--- config.mk ---
export PLATFORM = ihp-sg13g2
export DESIGN_NAME = vend_dispense_arbiter
export DESIGN_NICKNAME = d
export VERILOG_FILES = /design/src/rtl/vend_pkg.sv /design/src/rtl/vend_rr_arbiter.sv /design/src/rtl/vend_dispense_arbiter.sv
export SDC_FILE = /design/constraint.sdc
export NUM_CORES = 1
export LEC_CHECK = 0
export BUFFER_PORTS_ARGS = -buffer_cell sg13g2_buf_2
export CAP_MARGIN = 15
export CORE_AREA = 25 25 88 91
export DETAILED_ROUTE_END_ITERATION = 12
export DIE_AREA = 0 0 113 116
export GPL_TIMING_DRIVEN = 1
export PLACE_DENSITY_LB_ADDON = 0.2
export SLEW_MARGIN = 20
export SYNTH_ARGS = -nofsm -noshare
export SYNTH_HDL_FRONTEND = slang
export SYNTH_SLANG_ARGS = --single-unit
--- constraint.sdc ---
create_clock -name clk -period 0.8 [get_ports clk]
set_input_delay 0.08 -clock clk [delete_from_list [all_inputs] [get_ports clk]]
set_output_delay 0.08 -clock clk [all_outputs]
set_load 0.005 [all_outputs]
--- src/rtl/vend_pkg.sv ---
// Shared types for the vending dispense arbiter: product codes, one-hot motor
// selects, FSM state encoding and the code-to-select helper.
package vend_pkg;

   typedef enum logic [1:0] {
      PROD_COKE    = 2'd0,
      PROD_PEPSI   = 2'd1,
      PROD_SPRITE  = 2'd2,
      PROD_INVALID = 2'd3
   } prod_e;

   localparam logic [3:0] DISP_NONE   = 4'b0000;
   localparam logic [3:0] DISP_COKE   = 4'b0001;
   localparam logic [3:0] DISP_PEPSI  = 4'b0010;
   localparam logic [3:0] DISP_SPRITE = 4'b0100;

   typedef enum logic [1:0] {
      ST_IDLE = 2'd0,
      ST_RUN  = 2'd1,
      ST_COOL = 2'd2
   } state_e;

   function automatic logic [3:0] prod_to_onehot(input logic [1:0] code);
      case (code)
         PROD_COKE:   return DISP_COKE;
         PROD_PEPSI:  return DISP_PEPSI;
         PROD_SPRITE: return DISP_SPRITE;
         default:     return DISP_NONE;
      endcase
   endfunction

endpackage

--- src/rtl/vend_rr_arbiter.sv ---
// Combinational round-robin pick: first asserted request at or after ptr,
// wrapping around the NUM_REQ panels.
module vend_rr_arbiter #(
   parameter int NUM_REQ = 2,
   localparam int IDX_W = $clog2(NUM_REQ)
) (
   input  logic [NUM_REQ-1:0] req,
   input  logic [IDX_W-1:0]   ptr,
   output logic [IDX_W-1:0]   grant_idx,
   output logic               any
);

   logic found;

   always_comb begin
      grant_idx = '0;
      found     = 1'b0;
      for (int k = 0; k < NUM_REQ; k++) begin
         if (!found && req[(int'(ptr) + k) % NUM_REQ]) begin
            grant_idx = IDX_W'((int'(ptr) + k) % NUM_REQ);
            found     = 1'b1;
         end
      end
   end

   assign any = |req;

endmodule

--- src/rtl/vend_dispense_arbiter.sv ---
// Shares one dispense motor among NUM_REQ panels: round-robin grant, timed motor
// pulse, per-product stock. Stock tracking is built only with VEND_STOCK_EN.
module vend_dispense_arbiter
   import vend_pkg::*;
#(
   parameter int NUM_REQ      = 2,
   parameter int MOTOR_CYCLES = 8,
   parameter int STOCK_W      = 4,
   parameter int STOCK_INIT   = 15,
   parameter int STOCK_MAX    = 15
) (
   input  logic                   clk,
   input  logic                   reset,
   input  logic [NUM_REQ-1:0]     req_valid,
   input  logic [2*NUM_REQ-1:0]   req_prod,
   output logic [NUM_REQ-1:0]     req_ack,
   output logic [NUM_REQ-1:0]     req_fail,
   output logic                   motor_en,
   output logic [3:0]             motor_sel,
   output logic                   busy,
   input  logic                   restock,
   input  logic [1:0]             restock_prod,
   output logic [2:0]             sold_out
);

   localparam int IDX_W = $clog2(NUM_REQ);
   localparam int CNT_W = (MOTOR_CYCLES > 1) ? $clog2(MOTOR_CYCLES) : 1;

   state_e             state, state_next;
   logic [IDX_W-1:0]   rr_ptr, rr_ptr_next;
   logic [CNT_W-1:0]   cnt, cnt_next;
   logic [NUM_REQ-1:0] ack_next, fail_next;
   logic               motor_en_next, busy_next;
   logic [3:0]         sel_next;
   logic [IDX_W-1:0]   grant_idx;
   logic               any_req;
   logic [1:0]         win_code;
   logic               have_stock;
   logic               grant;

   vend_rr_arbiter #(.NUM_REQ(NUM_REQ)) u_rr (
      .req       (req_valid),
      .ptr       (rr_ptr),
      .grant_idx (grant_idx),
      .any       (any_req)
   );

   assign win_code = req_prod[int'(grant_idx)*2 +: 2];
   assign grant    = (state == ST_IDLE) && any_req && have_stock;

`ifdef VEND_STOCK_EN
   logic [STOCK_W-1:0] stock      [3];
   logic [STOCK_W-1:0] stock_next [3];

   always_comb begin
      have_stock = 1'b0;
      for (int p = 0; p < 3; p++) begin
         if (win_code == 2'(p) && stock[p] != '0) have_stock = 1'b1;
      end
   end

   // A restock landing on the same edge as a grant of that product wins, minus the vend.
   always_comb begin
      for (int p = 0; p < 3; p++) begin
         stock_next[p] = stock[p];
         if (restock && restock_prod == 2'(p)) stock_next[p] = STOCK_W'(STOCK_MAX);
         if (grant && win_code == 2'(p)) begin
            if (restock && restock_prod == 2'(p)) stock_next[p] = STOCK_W'(STOCK_MAX - 1);
            else                                  stock_next[p] = stock[p] - 1'b1;
         end
      end
   end

   always_ff @(posedge clk or posedge reset) begin
      if (reset) begin
         for (int p = 0; p < 3; p++) stock[p] <= STOCK_W'(STOCK_INIT);
      end else begin
         for (int p = 0; p < 3; p++) stock[p] <= stock_next[p];
      end
   end

   always_comb begin
      for (int p = 0; p < 3; p++) sold_out[p] = (stock[p] == '0);
   end
`else
   logic unused_restock;

   assign unused_restock = ^{restock, restock_prod};
   assign have_stock     = (win_code != PROD_INVALID);
   assign sold_out       = 3'b000;
`endif

   always_comb begin
      state_next    = state;
      rr_ptr_next   = rr_ptr;
      cnt_next      = cnt;
      ack_next      = '0;
      fail_next     = '0;
      motor_en_next = motor_en;
      sel_next      = motor_sel;
      busy_next     = busy;
      case (state)
         ST_IDLE: begin
            if (any_req) begin
               rr_ptr_next = (grant_idx == IDX_W'(NUM_REQ - 1)) ? '0 : grant_idx + 1'b1;
               if (have_stock) begin
                  ack_next[grant_idx] = 1'b1;
                  motor_en_next       = 1'b1;
                  sel_next            = prod_to_onehot(win_code);
                  busy_next           = 1'b1;
                  cnt_next            = CNT_W'(MOTOR_CYCLES - 1);
                  state_next          = ST_RUN;
               end else begin
                  fail_next[grant_idx] = 1'b1;
               end
            end
         end
         ST_RUN: begin
            if (cnt == '0) begin
               motor_en_next = 1'b0;
               sel_next      = DISP_NONE;
               state_next    = ST_COOL;
            end else begin
               cnt_next = cnt - 1'b1;
            end
         end
         ST_COOL: begin
            busy_next  = 1'b0;
            state_next = ST_IDLE;
         end
         default: state_next = ST_IDLE;
      endcase
   end

   always_ff @(posedge clk or posedge reset) begin
      if (reset) begin
         state     <= ST_IDLE;
         rr_ptr    <= '0;
         cnt       <= '0;
         req_ack   <= '0;
         req_fail  <= '0;
         motor_en  <= 1'b0;
         motor_sel <= DISP_NONE;
         busy      <= 1'b0;
      end else begin
         state     <= state_next;
         rr_ptr    <= rr_ptr_next;
         cnt       <= cnt_next;
         req_ack   <= ack_next;
         req_fail  <= fail_next;
         motor_en  <= motor_en_next;
         motor_sel <= sel_next;
         busy      <= busy_next;
      end
   end

endmodule

Word level (Yosys, flattened, before mapping) --
Index checks and enable logic that the tools add are counted.
Storage, ports and cells: bits of input ports 11, memories 0, bits in read-only memories 0, memory bits (writable) 0, register bits 16, output and inout port bits 13, bits in latches 0, word-level logic and storage cells 75
Operators by class: bitwise logic cells 1, equal/unequal tests 9, $add $sub $neg 3, magnitude comparators 4, div/mod/pow operators 0, multipliers 0, shift operators 1, multiplexer cells 35, reduce and logical (&&, ||, !) cells 14
Operators with widths (count):
- $mux W2 | 9
- $mux W1 | 13
- $mux W4 | 3
- $ne A2 B2 Y1 const B | 5
- $mux W3 | 3
- $pmux W3 S3 | 1
- $pmux W4 S2 | 1
- $reduce_and A4 Y1 | 2
- $pmux W3 S2 | 1
- $reduce_and A3 Y1 | 2
- $eq A2 B1 Y1 const B | 2
- $eq A2 B2 Y1 const B | 2
- $logic_not A2 Y1 | 2
- $lt A1 B2 Y1 const B | 2
- $pmux W1 S2 | 2
- $pmux W2 S2 | 1
- $reduce_bool A2 Y1 | 2
- $shiftx A4 B3 Y2 | 1
- $logic_not A3 Y1 | 1
- $lt A2 B3 Y1 const B | 1
- $sub A3 B1 Y3 const B | 1
- $add A1 B1 Y1 const B | 2
- $logic_and A1 B1 Y1 | 2
- $reduce_and A2 Y1 | 1
- other kinds (5) | 5

Longest topological paths before layout --
Gate-level depths: netlist of run 1.
depth after elaboration 14, depth in mapped cells 6, mapped depth without buffers 5

By module --
Synthesis of run 1 repeated with hierarchy kept, for this count alone.
Second synthesis, totals: cells, all modules 73, area, all modules 1279.0 um2
By module, submodules not included:
- vend_dispense_arbiter | area an instance 1251.8 um2, sequential area each 734.8 um2, cells an instance 70, times used 1
- vend_rr_arbiter | area an instance 27.2 um2, sequential area each 0.0 um2, cells an instance 3, times used 1

Worst setup path before layout of run 1 --
Ideal clock, no wire load.
kind register to register, from register rr_ptr, to register motor_sel[1], stages on the path, launching flop included 6, period minus slack after synthesis 0.810 ns, path slack -0.010 ns, path buffers 0, required time 0.684 ns, data arrival time 0.694 ns, cells stage by stage dfrbpq_1 > nand2b_2 > nand2_2 > mux2_1 > o21ai_1 > and2_1
Between the ends: cells in the longest elaborated chain, start to end 12
RTL lines:
- start: declaration | RTL line vend_dispense_arbiter.sv:30 | logic [IDX_W-1:0] rr_ptr, rr_ptr_next;
- start signal: assignment | RTL line vend_dispense_arbiter.sv:147 | rr_ptr <= rr_ptr_next;
- $add A1 B1 Y1 / $mux W1 (equally long branches) | RTL line vend_rr_arbiter.sv:19, vend_rr_arbiter.sv:20
- $mux W1 (not written as such) (2 in series) | RTL line vend_rr_arbiter.sv:19 | if (!found && req[(int'(ptr) + k) % NUM_REQ]) begin
- $mux W1 (not written as such) / $logic_not A1 Y1 (equally long branches) | RTL line vend_rr_arbiter.sv:19
- $logic_and A1 B1 Y1 | RTL line vend_rr_arbiter.sv:19
- $mux W1 * | RTL line vend_rr_arbiter.sv:19
- $shiftx A4 B3 Y2 * | RTL line vend_dispense_arbiter.sv:48 | assign win_code = req_prod[int'(grant_idx)*2 +: 2];
- $eq A2 B2 Y1 (tied with other cells) | RTL line vend_pkg.sv:24 | case (code)
- $pmux W3 S3 | RTL line vend_pkg.sv:24
- $mux W4 | RTL line vend_dispense_arbiter.sv:106 | if (have_stock) begin
- $mux W4 | RTL line vend_dispense_arbiter.sv:104 | if (any_req) begin
- $pmux W4 S2 | RTL line vend_dispense_arbiter.sv:102 | case (state)
- end signal: assignment | RTL line vend_dispense_arbiter.sv:152 | motor_sel <= sel_next;
- end: declaration | RTL line vend_dispense_arbiter.sv:19 | output logic [3:0] motor_sel,
Mark *: on every way between the ends. The rest lies on a longest branch, timed or not. The select of a mux whose other input is x is not followed. A chain may end at the register's enable or synchronous reset.

Final worst setup path of run 1 --
from register rr_ptr, to register cnt[2]
Between the ends: cells in the longest elaborated chain, start to end 10
RTL lines:
- $add A1 B1 Y1 / $mux W1 (equally long branches) | RTL line vend_rr_arbiter.sv:19, vend_rr_arbiter.sv:20
- $mux W1 (not written as such) (2 in series) | RTL line vend_rr_arbiter.sv:19
- $mux W1 (not written as such) / $logic_not A1 Y1 (equally long branches) | RTL line vend_rr_arbiter.sv:19
- $logic_and A1 B1 Y1 | RTL line vend_rr_arbiter.sv:19
- $mux W1 * | RTL line vend_rr_arbiter.sv:19
- $shiftx A4 B3 Y2 * | RTL line vend_dispense_arbiter.sv:48
- $ne A2 B2 Y1 * | RTL line vend_dispense_arbiter.sv:89 | assign have_stock = (win_code != PROD_INVALID);
- $ne A2 B2 Y1 (no source line) *
- $reduce_and A4 Y1 (no source line) *
- end signal: assignment | RTL line vend_dispense_arbiter.sv:148 | cnt <= cnt_next;
- end: declaration | RTL line vend_dispense_arbiter.sv:31 | logic [CNT_W-1:0] cnt, cnt_next;
Marks and branches as above.

==> metrics.txt, run 1 <==
gr busiest metal=Metal2; final hold vios=0; global route overflow=0; post-synthesis xor/xnor area fraction=0.0117; reg-to-reg startpoint=rr_ptr; CP delay by family, top=simple AND/OR/NAND/NOR gates; Metal2 Use GR=0.0759; Least-Margin Pin Slew=around 190 ps; CP max stage cell=dfrbpq_1; Worst EP arrival=910 ps; largest net degree at the start of global routing=9; Metal3 GRT Util=0.0434; main combinational cell family by area after synthesis=simple AND/OR/NAND/NOR gates; RSZ-0062 raised after global routing=yes; TNS Setup=-310 ps; Bufs on Longest Clock Path=2; skew final=7.54 ps; CP endpoint kind=flip-flop; Final Routed Wirelength=roughly 2500 um; fin crit share=1.07; GRT Resource Usage Total=0.0290; Max VDD drop=7990 uV; via count=a little under 600; die area=between 10000 and 15000 um2; Hold Crit Class=input port to flip-flop; worst-path fanout max=7; syn avg cell area=17.5 um2; NumNets Final=127; CTS tree=done; Worst Path Buf+Inv=2; port bufs=16; min Tclk post-route=roughly 860 ps; Fillers=262; H-tree Lvls=2; width of the die=113 um; max-fanout violation count=0; Power, Total=2.56 mW; Critical Path RT=between 800 and 900 ps; mux contribution to synthesized area=0.0146; Ports=24; Max Cap Viol=0; highest clock rate=about 1.2 GHz; Cells after Synth=71; HP Start=req_prod[2]; total CTS buffers=5; first-pass GRT wire length=roughly 3800 um; Clk Latency, worst-skew pair=180 ps; #FFs+latches synth=15; synth unique cells=24; Lkg Pwr=154 nW; Initial DRT Pass Iterations=4; critical path launch point type=flip-flop; Slew headroom=0.924; Seq/Total Area, Yosys=0.592; Placement Setup Slack=-49.6 ps; Final Cell Area=1650 um2; share of cells above drive strength 1=0.304; post-synthesis cell area=1240 um2; post-DR vias/cell=around 5; die height=116 um; number of global-route vias before repair=between 500 and 600; Clock Root Buffer=buf_2; Residual DRC=0; crit path kind=flip-flop to flip-flop; fraction of the mapped netlist area in simple logic gates=0.203; CP peak stage delay=roughly 190 ps; PwrDens=1550 nW/um2; Diodes inserted=0; Worst-path clk slew=roughly 50 ps; Tapcells=0; DR iter-0 viols=54; Worst path most repeated cell=buf_8; WL/cell=21.5 um; Compound-Gate Fraction of Synth Area=0.102; Syn. warnings=1; area grow syn2layout=33.2%; Starting Density=0.310; failing checks=setup timing; Detail Route Antenna Nets=0; GP Congestion=0.487; FP Rows=17; Cell Chain, Critical Path=nand2b_2 > a21oi_2 > nand3b_1 > buf_8 > buf_8 > o21ai_1; CORE AREA=4010 um2; Detailed Place HPWL=1960 um; Worst Slack Setup Final=-55.3 ps; CP startpoint=rr_ptr; Final setup viols=8; status=finished, violations left; # clock sinks=15; initial antenna violation count=0; Core Util, Final=0.412; Metal4 usage=0; max-slew violations=0; Area after DPL=1550 um2
[per-stage QoR]
| step | cells | hold slack (ps) |
|---|---|---|
| 2_1_floorplan | 74 | 176 |
| 3_3_place_gp | 105 | 262 |
| 3_5_place_dp | 105 | 265 |
| 4_1_cts | 114 | 63.9 |
| 5_1_grt | 115 | 71.3 |
| 6_report | 115 | 81.3 |
[tightest hold or removal path: stages]
cell,delay (ps)
buf_2,70
nand2_1,50
nor2_2,40
[flip-flops by register name, indices dropped and copies added (netlist names)]
| register | flops |
|---|---|
| cnt | 3 |
| rr_ptr | 1 |
| busy | 1 |
| state | 2 |
| motor_en | 1 |
| motor_sel | 3 |
| req_ack | 2 |
| req_fail | 2 |
[Yosys cell counts (all sizes together)]
cell	instances	share of area
a21oi	3	0.026
a22oi	2	0.017
and2	2	0.015
buf	5	0.035
dfrbpq	15	0.59
inv	8	0.035
mux2	1	0.015
nand2	8	0.050
nand2b	1	0.012
nand3	5	0.037
nand3b	1	0.010
nand4	1	0.0088
nor2	2	0.012
nor2b	3	0.025
nor3	3	0.028
o21ai	8	0.058
or2	1	0.0073
tielo	1	0.0058
xor2	1	0.012
[final timing paths]
check / end / slack, ps / cells past startpoint
worst max-delay path: cnt[2] / -60 / 6
worst min-delay path: req_fail[1] / 80 / 3
worst max register to register: cnt[2] / -60 / 6
worst min register to register: busy / 310 / 2
max in group asynchronous: req_fail[1] / 430 / 3
min in group asynchronous: req_fail[0] / 110 / 2
[placed cells by master (no fill, tap or decap), drive strengths merged]
master | netlist | routed
a21oi | 3 | 3
nand3 | 5 | 5
tielo | 1 | 4
nand3b | 1 | 1
xor2 | 1 | 1
nor2 | 2 | 2
nor2b | 3 | 3
dfrbpq | 15 | 15
nand2b | 1 | 1
or2 | 1 | 1
buf | 5 | 45
and2 | 2 | 2
mux2 | 1 | 1
a22oi | 2 | 2
nand2 | 8 | 8
o21ai | 8 | 8
nor3 | 3 | 3
inv | 8 | 9
nand4 | 1 | 1
[cell type report]
type,count,area [um2],share of cell area
Clock inverter,1,5.44,0.00329
Clock buffer,5,45.4,0.0274
Sequential cell,15,737,0.446
Multi-Input combinational cell,42,419,0.254
Inverter,8,43.5,0.0263
Timing Repair Buffer,40,374,0.226
Tie cell,4,29.0,0.0176
[per-layer routing]
metal / vias up / part of all wire / wire length, um
Metal5: - / 0 / 0
Metal1: 325 / - / -
Metal3: 10 / 0.42 / 1030
Metal4: 0 / 0.013 / 31
Metal2: 256 / 0.57 / 1410
[power breakdown]
part	internal (mW)	total [mW]	switching (mW)
sequential	1.39	1.47	0.0805
clock	0.127	0.296	0.168
combinational	0.429	0.798	0.369
[repair_timing]
action                     CTS  global route
resized for setup            1             4
hold buffers                 0             0
setup buffers                3             1
setup endpoints to repair    8            13
pin swaps                    8             6
[cells by family after synthesis]
kind of cell | count (synthesis)
muxes | 1
xor gates and xnor gates | 1
other | 1
AOI/OAI and AO/OA | 13
buffers and inverters | 13
and+or+nand+nor | 27
DFF | 15
Note: power is estimated with default switching activity, not from simulation.
==> run 2, diff against run 1 <==
--- a/config.mk
+++ b/config.mk
@@ -12,6 +12,7 @@
 export DIE_AREA = 0 0 113 116
 export GPL_TIMING_DRIVEN = 1
 export PLACE_DENSITY_LB_ADDON = 0.2
+export SETUP_SLACK_MARGIN = 0.15
 export SLEW_MARGIN = 20
 export SYNTH_ARGS = -nofsm -noshare
 export SYNTH_HDL_FRONTEND = slang
==> metrics.txt, run 2 (synthesized netlist as in run 1, its figures left out) <==
status=finished, violations left; failing checks=setup timing; Bufs on Longest Clock Path=2; share of cells above drive strength 1=0.331; Diodes inserted=0; WL Metal4=80 um; largest net degree at the start of global routing=7; area grow syn2layout=36.0%; Worst R2R Path Depth=5; die height=116 um; RSZ-0062 raised after global routing=yes; Lkg Pwr=151 nW; Top Metal Used=Metal4; FP Rows=17; post-DR vias/cell=4.93; CP delay by family, top=simple AND/OR/NAND/NOR gates; max-slew violations=0; Hold Crit Class=input port to flip-flop; die area=13100 um2; TNS Setup=-529 ps; Slew headroom=0.933; highest clock rate=around 1.1 GHz; Placement Setup Slack=-43.6 ps; Critical Path RT=870 ps; Worst-path clk slew=50 ps; storage element area=740 um2; CP max stage cell=dfrbpq_1; GP Congestion=about 0.48; WL/cell=between 20 and 25 um; reg2reg end=motor_sel[1]; Final Routed Wirelength=roughly 2500 um; worst-path fanout max=5; Cell Chain, Critical Path=nand2b_2 > nand2_2 > mux2_1 > o21ai_1 > and2_1; # clock sinks=15; first-pass GRT wire length=around 3900 um; Initial DRT Pass Iterations=4; Metal3 WL=just over 1000 um; Top Registers=cnt: 3 flops, motor_sel: 3 flops; GRT Resource Usage Total=0.0292; Max Cap Viol=0; CORE AREA=4010 um2; NumNets Final=131; initial antenna violation count=0; width of the die=between 100 and 150 um; Fillers=262; Worst Path Buf+Inv=0; Starting Density=0.310; min Tclk post-route=877 ps; Hold Path Depth=3; critical path launch point type=flip-flop; global route overflow=0; HP Start=req_prod[2]; Tapcells=0; Least-Margin Pin Slew=169 ps; area of the multi-input gates=about 430 um2; via count=between 500 and 600; Detailed Place HPWL=1900 um; number of global-route vias before repair=622; Worst EP arrival=940 ps; skew final=7.76 ps; max-fanout violation count=0; Ports=24; Residual DRC=0; Clock Root Buffer=buf_2; Worst Slack Setup Final=-77.3 ps; Core Util, Final=0.421; Clk Latency, worst-skew pair=between 150 and 200 ps; Power, Total=roughly 2.6 mW; PwrDens=1540 nW/um2; fin crit share=1.10; leading cell type in the layout, fill and taps excluded=buf_2; final hold vios=0; commonest non-fill, non-tap cells in the layout=26 x buf_2, 23 x buf_1, 12 x dfrbpq_1, 8 x inv_1, 8 x o21ai_1; Hold Crit Endpoint=req_fail[1]; reg-to-reg startpoint=rr_ptr; crit path kind=flip-flop to flip-flop; total CTS buffers=5; port bufs=16; CTS tree=done; CP endpoint kind=flip-flop; DRT Metal2 WL=1410 um; worst reg-to-reg setup slack=-80 ps; Max VDD drop=11600 uV; Detail Route Antenna Nets=0; H-tree Lvls=2; CP peak stage delay=190 ps; DR iter-0 viols=62; Final setup viols=13
==> run 2: cell count changes in the layout (fill, tap and decap cells not counted), moves of 2 or more <==
cell      before  now
buf_1         18   23
dfrbpq_2       1    3
dfrbpq_1      14   12
buf_8          3    1
buf_2         24   26
==> run 2: per-stage QoR <==
stage / cell area [um2] / std cells / hold WS, ps
after CTS: 1640 / 115 / 65.5
after detailed placement: 1530 / 104 / 267
final: 1690 / 121 / 74.9
after global placement: 1530 / 104 / 268
after global routing: 1690 / 121 / 48.3
after floorplan: 1270 / 74 / 176
==> run 2: how the worst max path moves through the flow <==
| stage | startpoint | end | slack, ps | depth (start not counted) |
|---|---|---|---|---|
| floorplan | rr_ptr | motor_sel[1] | -0.7 | 5 |
| global placement | rr_ptr | motor_sel[1] | -30 | 5 |
| detailed placement | req_valid[0] | cnt[1] | -40 | 6 |
| CTS | rr_ptr | motor_sel[0] | -60 | 5 |
| global route | rr_ptr | cnt[0] | -180 | 5 |
| finish | rr_ptr | motor_sel[1] | -80 | 5 |
==> run 2: power by group <==
group / internal (mW) / switching [mW] / total (mW)
logic: 0.411 / 0.379 / 0.790
clock network: 0.155 / 0.172 / 0.327
registers: 1.39 / 0.0857 / 1.48
total: 1.96 / 0.637 / 2.60
==> run 2: layout make-up <==
| cell class | instances | area share |
|---|---|---|
| flip-flops and latches | 15 | 0.439 |
| multi-input cells | 42 | 0.253 |
| repair buffers | 44 | 0.226 |
| clock buffers | 7 | 0.0355 |
| inverters | 8 | 0.0269 |
| tie cells | 4 | 0.0172 |
| clock inverters | 1 | 0.00323 |
==> run 2: what timing repair did <==
action	CTS	global route
setup buffers	3	6
pin swaps	4	1
hold buffers	0	0
resized for setup	6	2
endpoints found under the hold margin	0	0
setup endpoints to repair	15	15
==> run 2: worst reg2reg max path: stages (launching register included) <==
cell	delay, ps
dfrbpq_1	190
nand2b_2	150
nand2_2	60
mux2_1	170
o21ai_1	90
and2_1	100
==> run 2: metal layers <==
layer / global-route usage / up-vias
Metal1: - / 338
Metal2: 0.0752 / 243
Metal5: 0 / -
Metal4: 0 / 0
Metal3: 0.0445 / 16
==> run 3, diff against run 2 <==
--- a/config.mk
+++ b/config.mk
@@ -5,6 +5,7 @@
 export SDC_FILE = /design/constraint.sdc
 export NUM_CORES = 1
 export LEC_CHECK = 0
+export ABC_AREA = 1
 export BUFFER_PORTS_ARGS = -buffer_cell sg13g2_buf_2
 export CAP_MARGIN = 15
 export CORE_AREA = 25 25 88 91
@@ -17,3 +18,4 @@
 export SYNTH_ARGS = -nofsm -noshare
 export SYNTH_HDL_FRONTEND = slang
 export SYNTH_SLANG_ARGS = --single-unit
+export TNS_END_PERCENT = 5
==> metrics.txt, run 3 <==
Fillers=278; total net switching power=~0.76 mW; largest cells by area after synthesis=dfrbpq_1 58%, nand2_1 8.6%, nand3_1 6.5%; Finished Layout Cells=about 120; Post-synth top cells=15 x dfrbpq_1, 15 x nand2_1, 11 x inv_1, 9 x nand3_1, 7 x nand2_2; max-slew violations=0; critical path launch point type=flip-flop; status=finished, violations left; GP Congestion=0.484; Starting Density=0.314; prevailing post-synth register cell=dfrbpq_1; highest clock rate=1.16 GHz; Seq/Total Area, Yosys=0.584; Lkg Pwr=153 nW; DR iter-0 viols=53; Detail Route Antenna Nets=0; Detailed Place HPWL=1900 um; Syn. warnings=1; synth unique cells=15; storage element area=~740 um2; commonest non-fill, non-tap cells in the layout=26 x buf_2, 15 x buf_1, 11 x nand2_2, 11 x nand2_1, 11 x dfrbpq_1; Cell Chain, Critical Path=inv_4 > nand2_2 > nand2_2 > nand2_2 > nand2_2 > nand2_2 > nand2_2 > buf_2 > o21ai_1; die height=116 um; Critical Path RT=860 ps; PwrDens=approximately 1700 nW/um2; Clk Latency, worst-skew pair=190 ps; CTS tree=done; syn avg cell area=~16 um2; post-synthesis xor/xnor area fraction=0; Residual DRC=0; final hold vios=0; Final setup viols=8; WL/cell=between 20 and 25 um; area grow syn2layout=30.4%; worst-path fanout max=8; part of the power in combinational logic=0.316; placed cells=112; Worst Slack Setup Final=-59.2 ps; post-DR vias/cell=a little under 5; #FFs+latches synth=15; # clock sinks=15; RSZ-0062 raised after global routing=yes; largest net degree at the start of global routing=9; width of the die=113 um; min Tclk post-route=859 ps; Tapcells=0; number of global-route vias before repair=630; Worst EP arrival=around 900 ps; Bufs on Longest Clock Path=2; Clock Root Buffer=buf_2; Compound-Gate Fraction of Synth Area=0.0360; Worst path most repeated cell=nand2_2; Diodes inserted=0; CP max stage cell=dfrbpq_2; Reg power frac=0.563; hold buffers post-CTS=0; Max VDD drop=10400 uV; NumNets Final=between 100 and 150; P_int=roughly 2 mW; switch share=0.278; Max Cap Viol=0; Least-Margin Pin Slew=173 ps; Top Registers=cnt: 3 flops, motor_sel: 3 flops; Ports=24; area of the multi-input gates=~440 um2; CP peak stage delay=200 ps; FP Rows=17; Placement Setup Slack=-69.5 ps; clock share of power=0.121; CORE AREA=4010 um2; H-tree Lvls=2; via count=595; post-synthesis cell area=1260 um2; port bufs=16; CP endpoint kind=flip-flop; initial antenna violation count=0; Core Util, Final=0.410; failing checks=setup timing; fraction of the mapped netlist area in simple logic gates=0.290; max-fanout violation count=0; leading area contributor after synthesis=dfrbpq_1; Worst-path clk slew=40 ps; Cells after Synth=80; fin crit share=1.07; Initial DRT Pass Iterations=4; mux contribution to synthesized area=0; total CTS buffers=5; die area=13100 um2; Final Routed Wirelength=2440 um; post-synth top area share=0.584; skew final=about 12 ps; first-pass GRT wire length=3920 um; GRT Resource Usage Total=0.0284; crit path kind=flip-flop to flip-flop; share of cells above drive strength 1=0.421; leading cell type in the layout, fill and taps excluded=buf_2; main combinational cell family by area after synthesis=simple AND/OR/NAND/NOR gates; Hold Crit Class=input port to asynchronous set/reset pin; Slew headroom=0.931; global route overflow=0
## run 3: cell types whose count changed after synthesis, moves of 2 or more
cell | before | now
and2_1 | 2 | 0
nor2b_1 | 2 | 0
nand2_2 | 1 | 7
inv_1 | 8 | 11
a22oi_1 | 2 | 0
nand2_1 | 7 | 15
nor2_1 | 2 | 5
nor2_2 | 0 | 2
nand3_1 | 5 | 9
o21ai_1 | 8 | 4
## run 3: cells by family (layout without fill, tap and decap cells)
group	after synthesis	count (layout)
flip-flops	15	15
AND/OR/NAND/NOR	42	42
other	1	4
buffers and inverters	17	55
AO/OA/AOI/OAI	5	5
## run 3: worst paths after layout
check / startpoint / end / slack (ps) / depth (start not counted)
max in group asynchronous: reset / busy / 450 / 3
worst min register to register: busy / busy / 300 / 2
worst min-delay path: reset / motor_en / 120 / 2
worst max-delay path: rr_ptr / motor_en / -60 / 9
min in group clk: req_prod[1] / motor_sel[2] / 230 / 6
worst max register to register: rr_ptr / motor_en / -60 / 9
## run 3: worst max-delay path: cells and delay by family, from the launching register on
family / cells / cell delay (ps)
and+or+nand+nor: 6 / 370
DFF: 1 / 200
buffers and inverters: 2 / 150
AOI/OAI and AO/OA: 1 / 40
## run 3: final cells by class
class | instances | area share
flip-flops and latches | 15 | 0.452
multi-input cells | 47 | 0.266
repair buffers | 34 | 0.173
inverters | 13 | 0.0508
clock buffers | 7 | 0.0365
tie cells | 4 | 0.0177
clock inverters | 1 | 0.00331
## run 3: what timing repair did
item / 4_1_cts / 5_1_grt
setup endpoints to repair: 15 / 15
pin swaps: 2 / 2
gates resized for setup: 8 / 6
setup buffers: 1 / 0
endpoints found under the hold margin: 0 / 0
## run 3: layer usage
| metal | vias up | routed length [um] | track usage |
|---|---|---|---|
| Metal5 | - | 0 | 0 |
| Metal4 | 0 | 0 | 0 |
| Metal3 | 0 | 914 | 0.0392 |
| Metal2 | 262 | 1520 | 0.0784 |
| Metal1 | 333 | - | - |
## run 3: power groups by stage
stage	Clock (mW)	Sequential [mW]	Combinational (mW)
floorplan	0	1.53	0.453
global placement	0	1.53	0.804
detailed placement	0	1.54	0.821
CTS	0.343	1.53	0.868
global route	0.377	1.57	1.01
finish	0.334	1.55	0.870
## run 3: through the flow
| stage | power [mW] | instance area, um2 | hold slack, ps | setup TNS, ps |
|---|---|---|---|---|
| global route | 2.96 | 1640 | 115 | -1300 |
| CTS | 2.75 | 1630 | 115 | -315 |
| finish | 2.75 | 1640 | 117 | -182 |
| global placement | 2.34 | 1530 | 284 | -231 |
| floorplan | 1.98 | 1290 | 200 | -21.8 |
| detailed placement | 2.36 | 1530 | 288 | -335 |
